--- config.mk ---
export PLATFORM = ihp-sg13g2
export DESIGN_NAME = rv32e_wb_regfile
export DESIGN_NICKNAME = d
export VERILOG_FILES = /design/src/rtl/rv32e_wb_regfile.sv
export SDC_FILE = /design/constraint.sdc
export NUM_CORES = 1
export LEC_CHECK = 0
export BUFFER_PORTS_ARGS = -buffer_cell sg13g2_buf_2
export CAP_MARGIN = 10
export CELL_PAD_IN_SITES_DETAIL_PLACEMENT = 1
export CELL_PAD_IN_SITES_GLOBAL_PLACEMENT = 1
export CORE_ASPECT_RATIO = 0.6
export CORE_UTILIZATION = 47
export CTS_BUF_LIST = sg13g2_buf_8
export DETAILED_ROUTE_END_ITERATION = 10
export PLACE_DENSITY_LB_ADDON = 0.1
export RECOVER_POWER = 100
export SETUP_SLACK_MARGIN = 0.05
export SYNTH_ARGS = -nofsm -noshare
export SYNTH_HDL_FRONTEND = slang
export SYNTH_SLANG_ARGS = --single-unit
--- constraint.sdc ---
create_clock -name clk -period 1.7 [get_ports clk]
set_clock_uncertainty 0.2 [all_clocks]
set_input_delay 0.17 -clock clk [delete_from_list [all_inputs] [get_ports clk]]
set_output_delay 0.17 -clock clk [all_outputs]
set_load 0.02 [all_outputs]
--- src/rtl/rv32e_wb_regfile.sv ---
// RV32E writeback stage and architectural register file.
// Arbitrates ALU results and load data onto one write port, parks a colliding
// ALU write in a single-entry pending slot, and serves two bypassed
// combinational read ports. x0 reads as zero and is never written.
module rv32e_wb_regfile #(
  parameter int XLEN  = 32,
  parameter int NREGS = 16,
  localparam int AW   = $clog2(NREGS)
) (
  input  logic            clk,
  input  logic            rst,
  input  logic            alu_valid,
  output logic            alu_ready,
  input  logic [AW-1:0]   alu_rd,
  input  logic [XLEN-1:0] alu_result,
  input  logic            mem_valid,
  output logic            mem_ready,
  input  logic [AW-1:0]   mem_rd,
  input  logic [XLEN-1:0] mem_data,
  input  logic [AW-1:0]   rs1_addr,
  input  logic [AW-1:0]   rs2_addr,
  output logic [XLEN-1:0] rs1_data,
  output logic [XLEN-1:0] rs2_data,
  output logic            busy,
  output logic            wb_valid,
  output logic [AW-1:0]   wb_rd,
  output logic [XLEN-1:0] wb_data
);

  // Architectural state; entry 0 is held at zero and masked on reads.
  logic [XLEN-1:0] regs_reg [NREGS];

  logic            pend_valid_reg, pend_valid_next;
  logic [AW-1:0]   pend_rd_reg, pend_rd_next;
  logic [XLEN-1:0] pend_data_reg, pend_data_next;

  logic            wb_valid_reg;
  logic [AW-1:0]   wb_rd_reg;
  logic [XLEN-1:0] wb_data_reg;

  logic            mem_fire, alu_fire, kill;
  logic            wr_en, wr_commit;
  logic [AW-1:0]   wr_addr;
  logic [XLEN-1:0] wr_data;

  // Loads are never stalled; the ALU stalls only while a deferred write is parked.
  assign mem_ready = !rst;
  assign alu_ready = !rst && !pend_valid_reg;
  assign mem_fire  = mem_valid && mem_ready;
  assign alu_fire  = alu_valid && alu_ready;
  // A newer load to the same rd makes the parked ALU value dead.
  assign kill      = mem_fire && pend_valid_reg && (mem_rd == pend_rd_reg);
  assign wr_commit = wr_en && (wr_addr != '0);

  assign busy     = pend_valid_reg;
  assign wb_valid = wb_valid_reg;
  assign wb_rd    = wb_rd_reg;
  assign wb_data  = wb_data_reg;

  // Write-port arbitration (load > pending > ALU) and pending-slot next state.
  always_comb begin
    wr_en           = 1'b0;
    wr_addr         = '0;
    wr_data         = '0;
    pend_valid_next = pend_valid_reg;
    pend_rd_next    = pend_rd_reg;
    pend_data_next  = pend_data_reg;
    if (mem_fire) begin
      wr_en   = 1'b1;
      wr_addr = mem_rd;
      wr_data = mem_data;
      if (alu_fire) begin
        // alu_fire implies the slot was empty, so it can be loaded directly.
        pend_valid_next = 1'b1;
        pend_rd_next    = alu_rd;
        pend_data_next  = alu_result;
      end else if (kill) begin
        pend_valid_next = 1'b0;
      end
    end else if (pend_valid_reg) begin
      // Drains even when rd is 0, costing one cycle without an array write.
      wr_en           = 1'b1;
      wr_addr         = pend_rd_reg;
      wr_data         = pend_data_reg;
      pend_valid_next = 1'b0;
    end else if (alu_fire) begin
      wr_en   = 1'b1;
      wr_addr = alu_rd;
      wr_data = alu_result;
    end
  end

  // Pending slot and write trace registers.
  always_ff @(posedge clk) begin
    if (rst) begin
      pend_valid_reg <= 1'b0;
      pend_rd_reg    <= '0;
      pend_data_reg  <= '0;
      wb_valid_reg   <= 1'b0;
      wb_rd_reg      <= '0;
      wb_data_reg    <= '0;
    end else begin
      pend_valid_reg <= pend_valid_next;
      pend_rd_reg    <= pend_rd_next;
      pend_data_reg  <= pend_data_next;
      wb_valid_reg   <= wr_commit;
      if (wr_commit) begin
        wb_rd_reg   <= wr_addr;
        wb_data_reg <= wr_data;
      end
    end
  end

  // Register array: cleared on reset, single write port, x0 never written.
  always_ff @(posedge clk) begin
    if (rst) begin
      for (int i = 0; i < NREGS; i++) begin
        regs_reg[i] <= '0;
      end
    end else if (wr_commit) begin
      regs_reg[wr_addr] <= wr_data;
    end
  end

  // Two independent read ports, each bypassing in age order newest first.
  genvar gi;
  generate
    for (gi = 0; gi < 2; gi++) begin : g_read
      logic [AW-1:0]   addr;
      logic [XLEN-1:0] data;
      assign addr = (gi == 0) ? rs1_addr : rs2_addr;

      // Priority: x0, ALU this cycle, load this cycle, live pending, array.
      always_comb begin
        data = regs_reg[addr];
        if (addr == '0) begin
          data = '0;
        end else if (alu_fire && (alu_rd == addr)) begin
          data = alu_result;
        end else if (mem_fire && (mem_rd == addr)) begin
          data = mem_data;
        end else if (pend_valid_reg && !kill && (pend_rd_reg == addr)) begin
          data = pend_data_reg;
        end
      end
    end
  endgenerate

  assign rs1_data = g_read[0].data;
  assign rs2_data = g_read[1].data;

endmodule

==> results of run 1 <==
==> worst register-to-register path: stages (launching register included) <==
cell and delay [ps]:
dfrbpq_1 230, buf_8 110, nand3b_1 110, a21o_2 200
a221oi_1 210, buf_2 150, buf_1 100, buf_1 90
a21oi_2 100, buf_8 150, buf_16 120, a21o_1 120
==> cell type report <==
type                            instances  area [um2]
Clock inverter                          1        18.1
Timing Repair Buffer                 1397       20200
Multi-Input combinational cell       2535       33700
Sequential cell                       554       27100
Fill cell                            8502       51500
Inverter                               42         240
Clock buffer                           97        2290
Tie cell                              554        4020
==> routing by layer <==
layer   up-vias  share of wire (%)
Metal1    16000                  -
Metal4       56                3.0
Metal3      852                 53
Metal2    15600                 43
Metal5        -                1.0
==> logic make-up after synthesis <==
family                 after synthesis  synth area share (%)
XOR/XNOR                            28                 0.613
AO/OA/AOI/OAI                      611                  9.73
buffers and inverters              493                  8.75
other                                1                0.0109
multiplexers                       701                  24.1
AND/OR/NAND/NOR                   1195                  15.9
flip-flops                         554                  40.9
==> worst max-delay path by stage <==
stage | start | slack (ps) | cells after the start | end
floorplan | busy | 30 | 12 | regs_reg[3][10]
global placement | rs1_addr[2] | -640 | 11 | rs1_data[13]
detailed placement | rs1_addr[1] | -810 | 13 | rs1_data[25]
CTS | pend_rd_reg[3] | -810 | 11 | rs1_data[10]
global route | pend_rd_reg[1] | -940 | 11 | rs2_data[14]
finish | pend_rd_reg[1] | -790 | 11 | rs2_data[14]
==> power groups by stage <==
stage	Clock [W]	Sequential, W	Combinational (W)
2_1_floorplan	0	0.0182	0.00221
6_report	0.00799	0.0181	0.00465
5_1_grt	0.00845	0.0181	0.00488
3_3_place_gp	0	0.0182	0.00408
3_5_place_dp	0	0.0183	0.00413
4_1_cts	0.00793	0.0181	0.00435
==> repair_timing <==
item / CTS / global route
endpoints found under the hold margin: 68 / 0
endpoints found under the setup margin: 582 / 583
hold buffers: 66 / 0
resized for setup: 114 / 175
pin swaps: 84 / 148
setup buffers: 32 / 55
==> metrics by stage <==
stage                     util [%]  setup TNS, ps
after floorplan                  -              0
after global placement        58.1        -133290
after detailed placement      58.1        -152360
after CTS                     61.5        -136040
after global routing          63.0        -204900
final                         63.0        -136770
==> cells in the final DEF, fill, tap and decap left out, types with 55 or more instances in the layout <==
cell             n
mux2_1         537
a22oi_1         55
nand2_1        276
a21o_1          68
a21oi_1        179
o21ai_1        166
nand3_1        159
a221oi_1       101
buf_4           98
mux4_1         164
buf_2          328
dfrbpq_1       550
nor2b_1        460
dlygate4sd3_1   66
buf_1          531
tiehi          554
buf_8          377
buf_16          94
==> metrics.md, run 1 <==
| Metric | Value |
|---|---|
| Sequential power share | 58.8% |
| CTS tree | done |
| Share of cells above drive strength 1 | 19.1% |
| Max-fanout violation count | 1 |
| Pwr Total | 0.0307 W |
| Count leader, synth | dfrbpq_1 |
| Overall routed net length | 213 mm |
| Largest net degree at the start of global routing | 17 |
| Final Instance Area | approximately 0.088 mm2 |
| GRT Overall Usage | 15.7% |
| Max Fclk | 402 MHz |
| Grt Metal4 use | less than 1% |
| CP Buf/Inv Count | 6 |
| Max Cap Viol | 0 |
| Metal2 Use GR | 31.1% |
| Crit-path cells | buf_2, buf_8, buf_8, xnor2_1, and4_1, buf_8, a221oi_1, buf_4, or3_1, a21oi_2, buf_8 |
| Cell Area, Placed | ~0.081 mm2 |
| Reg2Reg Depth | 11 |
| Tmin final | between 2000 and 2500 ps |
| Clock transition at path regs | 40 ps |
| Routing usage on Metal3 | a little under a third |
| Cts bufs inserted | 87 |
| Slew Limit Fails | 0 |
| Hold crit path type | in2reg |
| Vias in the first global route | approximately 35,000 |
| Cell family with most CP delay | buffers and inverters |
| Switch Pwr | approximately 0.0062 W |
| Vias per cell | roughly 6.3 |
| Max stage delay on crit path | 410 ps |
| Worst-margin pin slew | 450 ps |
| Global-route wire length before repair | 298 mm |
| Top-area cell type share of the netlist area | 40.9% |
| Metal2 Wirelength | 92.6 mm |
| CP required | 1330 ps |
| Synth top area cells | dfrbpq_1 (41%), mux2_1 (15%), mux4_1 (9.4%) |
| Sw Share | 20.3% |
| Die W | 520 um |
| Fin. Hold Viols | 0 |
| Synth Instances | 3,583 |
| Layout Cells excl Fill | 5,180 |
| Initial Util | about 48% |
| Synthesized area | 0.0663 mm2 |
| CP Capture Type | output port |
| DR WL/cell | 41.2 um |
| Clock share of power | 26.0% |
| Failing checks | fanout limit, setup timing |
| Grt peak-use layer | Metal2 |
| Rows | 76 |
| Antenna diode instance count | 0 |
| Clock Tree Buf Depth | 3 |
| Skew-Pair Late Insertion Delay | 410 ps |
| Top post-synthesis cells by count | dfrbpq_1 (554), mux2_1 (537), nor2b_1 (460) |
| WHS Path Cells | 7 |
| Root Driver | buf_8 |
| Internal | 0.0245 W |
| Arr. time, crit path | 2120 ps |
| Area leader, netlist | dfrbpq_1 |
| Remaining DRCs | 0 |
| Reg-to-reg endpoint | regs_reg[12][11] |
| Initial DRC count | 2,031 |
| Power per standard cell area | about 350 mW/mm2 |
| Startpoint Class | flip-flop |
| Ys Warns | 1 |
| Metal3 wire len | 112 mm |
| Leak | 3430 nW |
| Period utilization | 147% |
| Dpl ws | -806 ps |
| H-tree depth | 4 |
| Crit path top cell by count | buf_8 |
| FF+latch count, synth | 554 |
| DR pass1 iterations | 5 |
| Worst reg-to-reg setup slack | -320 ps |
| RePlAce Congestion | 0.542 |
| Slowest CP cell | a221oi_1 |
| Crit Reg-Reg Startpoint | busy |
| Combinational cell fraction of total power | 15.1% |
| Net count, final | 5,255 |
| Largest register FFs | 480 |
| Register area share after synthesis | 40.9% |
| WL Metal4 | 6.48 mm |
| Die area | 0.170 mm2 |
| Area delta synth->final | 32.1% |
| Status | complete, but fails checks |
| Placed Cells | between 4,000 and 5,000 |
| HPWL Detailed | 165 mm |
| Worst VDD drop | 8.46 mV |
| Min-delay src | mem_data[16] |
| Post-synth cell types | 40 |
| I/O Buffers | 187 |
| Die Ht | around 330 um |
| CP Max Fanout | 5 |
| WS Path Type | reg2out |
| Slew margin rel. | between 80% and 90% |
| Final global-route overflow total | 0 |
| CTS Sinks | 554 |
| Antenna violations before repair | 0 |
| Core area | 0.139 mm2 |
| Hold WS | 69.4 ps |
| Post-DRT Antenna Nets | 0 |
| Vias | 32,500 |
| Setup violations, final | approximately 600 |
| Setup WS post-layout | -791 ps |
| IO Pins | 188 |
| Hold Path Sink | wb_data[16] |
| Commonest register cell after synthesis | dfrbpq_1 |
| Syn avg cell area | 18.5 um2 |
| RSZ-0062 raised after global routing | yes |
| Tapcells | 0 |
(Power assumes the default switching activity.)
==> inputs of run 2 (changes only) <==
--- a/config.mk
+++ b/config.mk
@@ -10,7 +10,7 @@
 export CELL_PAD_IN_SITES_DETAIL_PLACEMENT = 1
 export CELL_PAD_IN_SITES_GLOBAL_PLACEMENT = 1
 export CORE_ASPECT_RATIO = 0.6
-export CORE_UTILIZATION = 47
+export CORE_UTILIZATION = 55
 export CTS_BUF_LIST = sg13g2_buf_8
 export DETAILED_ROUTE_END_ITERATION = 10
 export PLACE_DENSITY_LB_ADDON = 0.1
==> constraint.sdc (replaced) <==
create_clock -name clk -period 3.2 [get_ports clk]
set_clock_uncertainty 0.2 [all_clocks]
set_input_delay 0 -clock clk [delete_from_list [all_inputs] [get_ports clk]]
set_output_delay 0 -clock clk [all_outputs]
set_load 0.02 [all_outputs]
==> metrics.md, run 2 (same netlist as run 1, synthesis figures left out) <==
| Metric | Value |
|---|---|
| Max stage delay on crit path | 520 ps (+110 ps) |
| Sequential power share | 61.4% (+2.6 points) |
| DR pass1 iterations | 5 (unchanged) |
| Skew-Pair Late Insertion Delay | 380 ps (-30 ps) |
| Post-DRT Antenna Nets | 0 (unchanged) |
| Dpl ws | 442 ps (+1250 ps) |
| Area delta synth->final | 13.1% |
| CP Max Fanout | 8 (+3) |
| Die W | 483 um (-7.0%) |
| Hold WS | 98.6 ps (+29.2 ps) |
| Most frequent cells in the layout | buf_1 (610), dfrbpq_1 (554), tiehi (554) |
| Core area | 0.118 mm2 (-15%) |
| Largest net degree at the start of global routing | 17 (unchanged) |
| Arr. time, crit path | 3160 ps (+1040 ps) |
| Switch Pwr | 0.00314 W (-49%) |
| Worst VDD drop | 4.82 mV (-43%) |
| IO Pins | 188 (unchanged) |
| Fin. Hold Viols | 0 (unchanged) |
| Startpoint Class | flip-flop |
| H-tree depth | 4 (unchanged) |
| Worst-margin pin slew | 833 ps (+382 ps) |
| RePlAce Congestion | 0.551 (+1.7%) |
| Max Cap Viol | 0 (unchanged) |
| Period utilization | 97.2% |
| Status | complete, but fails checks |
| Internal | 0.0125 W (-49%) |
| I/O Buffers | 187 (unchanged) |
| Overall routed net length | 205 mm (-3.9%) |
| Crit-path cells | buf_1, nand3b_1, a21o_1, a21o_1, nor3_1, nand2_1, buf_1, buf_1, mux2_1 |
| Sequential Area | 0.0271 mm2 (about the same) |
| Setup TNS | 0 ps (+136,770 ps) |
| Commonest non-fill, non-tap cell in the layout | buf_1 |
| Slew Limit Fails | 0 (unchanged) |
| Remaining DRCs | 0 (unchanged) |
| RSZ-0062 raised after global routing | no |
| Power per standard cell area | 209 mW/mm2 (-41%) |
| WL Metal4 | 8.24 mm (+27%) |
| CP required | 3260 ps (+1930 ps) |
| Root Driver | buf_8 |
| # fillers | 7,452 (-12%) |
| Pwr Total | 0.0156 W (-49%) |
| Area of the multi-input gates | 0.0333 mm2 (-1.2%) |
| Max-fanout violation count | 1 (unchanged) |
| CP Capture Type | flip-flop |
| Vias | 31,900 (-2.1%) |
| Layout Cells excl Fill | 4,666 (-9.9%) |
| DR WL/cell | 43.9 um (+6.7%) |
| Vias per cell | 6.83 (+8.7%) |
| Die area | 0.147 mm2 (-13%) |
| CTS Sinks | 554 (unchanged) |
| Metal3 wire len | 103 mm (-8.1%) |
| Antenna diode instance count | 0 (unchanged) |
| Leak | 2660 nW (-22%) |
| Die Ht | 304 um (-6.7%) |
| Failing checks | fanout limit |
| Initial DRC count | 2,584 (+27%) |
| Slew margin rel. | 66.8% (-15 points) |
| Antenna violations before repair | 0 (unchanged) |
| Clock Tree Buf Depth | 3 (unchanged) |
| Hold crit path type | in2reg |
| Sw Share | 20.1% (-0.17 points) |
| Global-route wire length before repair | 292 mm (-1.9%) |
| Net count, final | 4,741 (-9.8%) |
| CTS tree | done |
| Largest register FFs | 480 (unchanged) |
| Tmin final | 3110 ps |
| Clock transition at path regs | 40 ps (about the same) |
| Tapcells | 0 (unchanged) |
| Rows | 70 (-7.9%) |
| Share of cells above drive strength 1 | 4.97% (-14 points) |
| Final global-route overflow total | 0 (unchanged) |
| Combinational cell fraction of total power | 11.8% (-3.3 points) |
| Crit path top cell by count | buf_1 |
| Clock share of power | 26.8% (+0.8 points) |
| GRT Overall Usage | 17.6% (+1.9 points) |
| Max Fclk | ~320 MHz |
| Setup violations, final | 0 (-100%) |
| Slowest CP cell | nand2_1 |
| HPWL Detailed | 160 mm (-3.3%) |
| Vias in the first global route | 33,000 (-4.5%) |
| Initial Util | 56.0% (+8.3 points) |
| Placed Cells | 4,421 (-11%) |
| Setup WS post-layout | 90.2 ps (+881 ps) |
| WS Path Type | reg2reg |
| Cts bufs inserted | 87 (unchanged) |
| Metal2 Wirelength | 90.2 mm (-2.7%) |
run 2: cell types whose count changed in the layout (fill, tap and decap cells not counted), moves of 37 or more:
cell	delta
a21oi_1	+37
a21oi_2	-37
buf_1	+79
buf_16	-94
buf_2	-205
buf_4	-96
buf_8	-278
dlygate4sd3_1	+80
run 2: metal layers:
| layer | vias up | GRT usage [%] | share of wire (%) |
|---|---|---|---|
| Metal4 | 85 | 0.669 | 4.0 |
| Metal5 | - | 1.04 | 1.8 |
| Metal3 | 1216 | 31.9 | 50 |
| Metal2 | 15600 | 37.2 | 44 |
| Metal1 | 14900 | - | - |
run 2: final cells by class:
class                      instances  share of cell area [%]
clock buffer                      97                    3.05
clock inverter                     1                  0.0242
inverter                          42                   0.319
multi-input combinational       2535                    44.4
sequential                       554                    36.2
tie                              554                    5.36
timing repair buffer             883                    10.7
run 2: worst paths after layout:
path	slack, ps	depth (start not counted)	end	from
setup reg to reg	90	9	regs_reg[5][28]	busy
hold reg to reg	100	2	wb_data[25]	wb_data[25]
setup / recovery	90	9	regs_reg[5][28]	busy
hold / removal	100	4	pend_data_reg[31]	alu_result[31]
run 2: power groups by stage:
stage                     clock network, W  registers [W]  logic (W)
after global placement                   0        0.00969    0.00164
after detailed placement                 0        0.00970    0.00168
after CTS                          0.00414        0.00960    0.00179
final                              0.00420        0.00960    0.00185
after floorplan                          0        0.00969    0.00117
after global routing               0.00442        0.00960    0.00193
run 2: timing repair:
action	CTS	global route
endpoints found under the hold margin	149	0
setup endpoints to repair	0	14
hold buffers	146	0
gates resized for setup	0	1
setup buffers	0	1
run 2: through the flow:
step                      instance area, um2  utilization [%]
final                                  75100             63.3
after global routing                   75100             63.3
after CTS                              75400             63.6
after detailed placement               70700             59.6
after global placement                 70700             59.6
after floorplan                        70400                -
run 2: worst max-delay path, delay by kind of cell, from the launching register on:
family / cells / cell delay (ps)
buf+inv: 3 / 880
compound gates: 2 / 360
mux: 1 / 200
simple gates: 3 / 1100
flops: 1 / 240
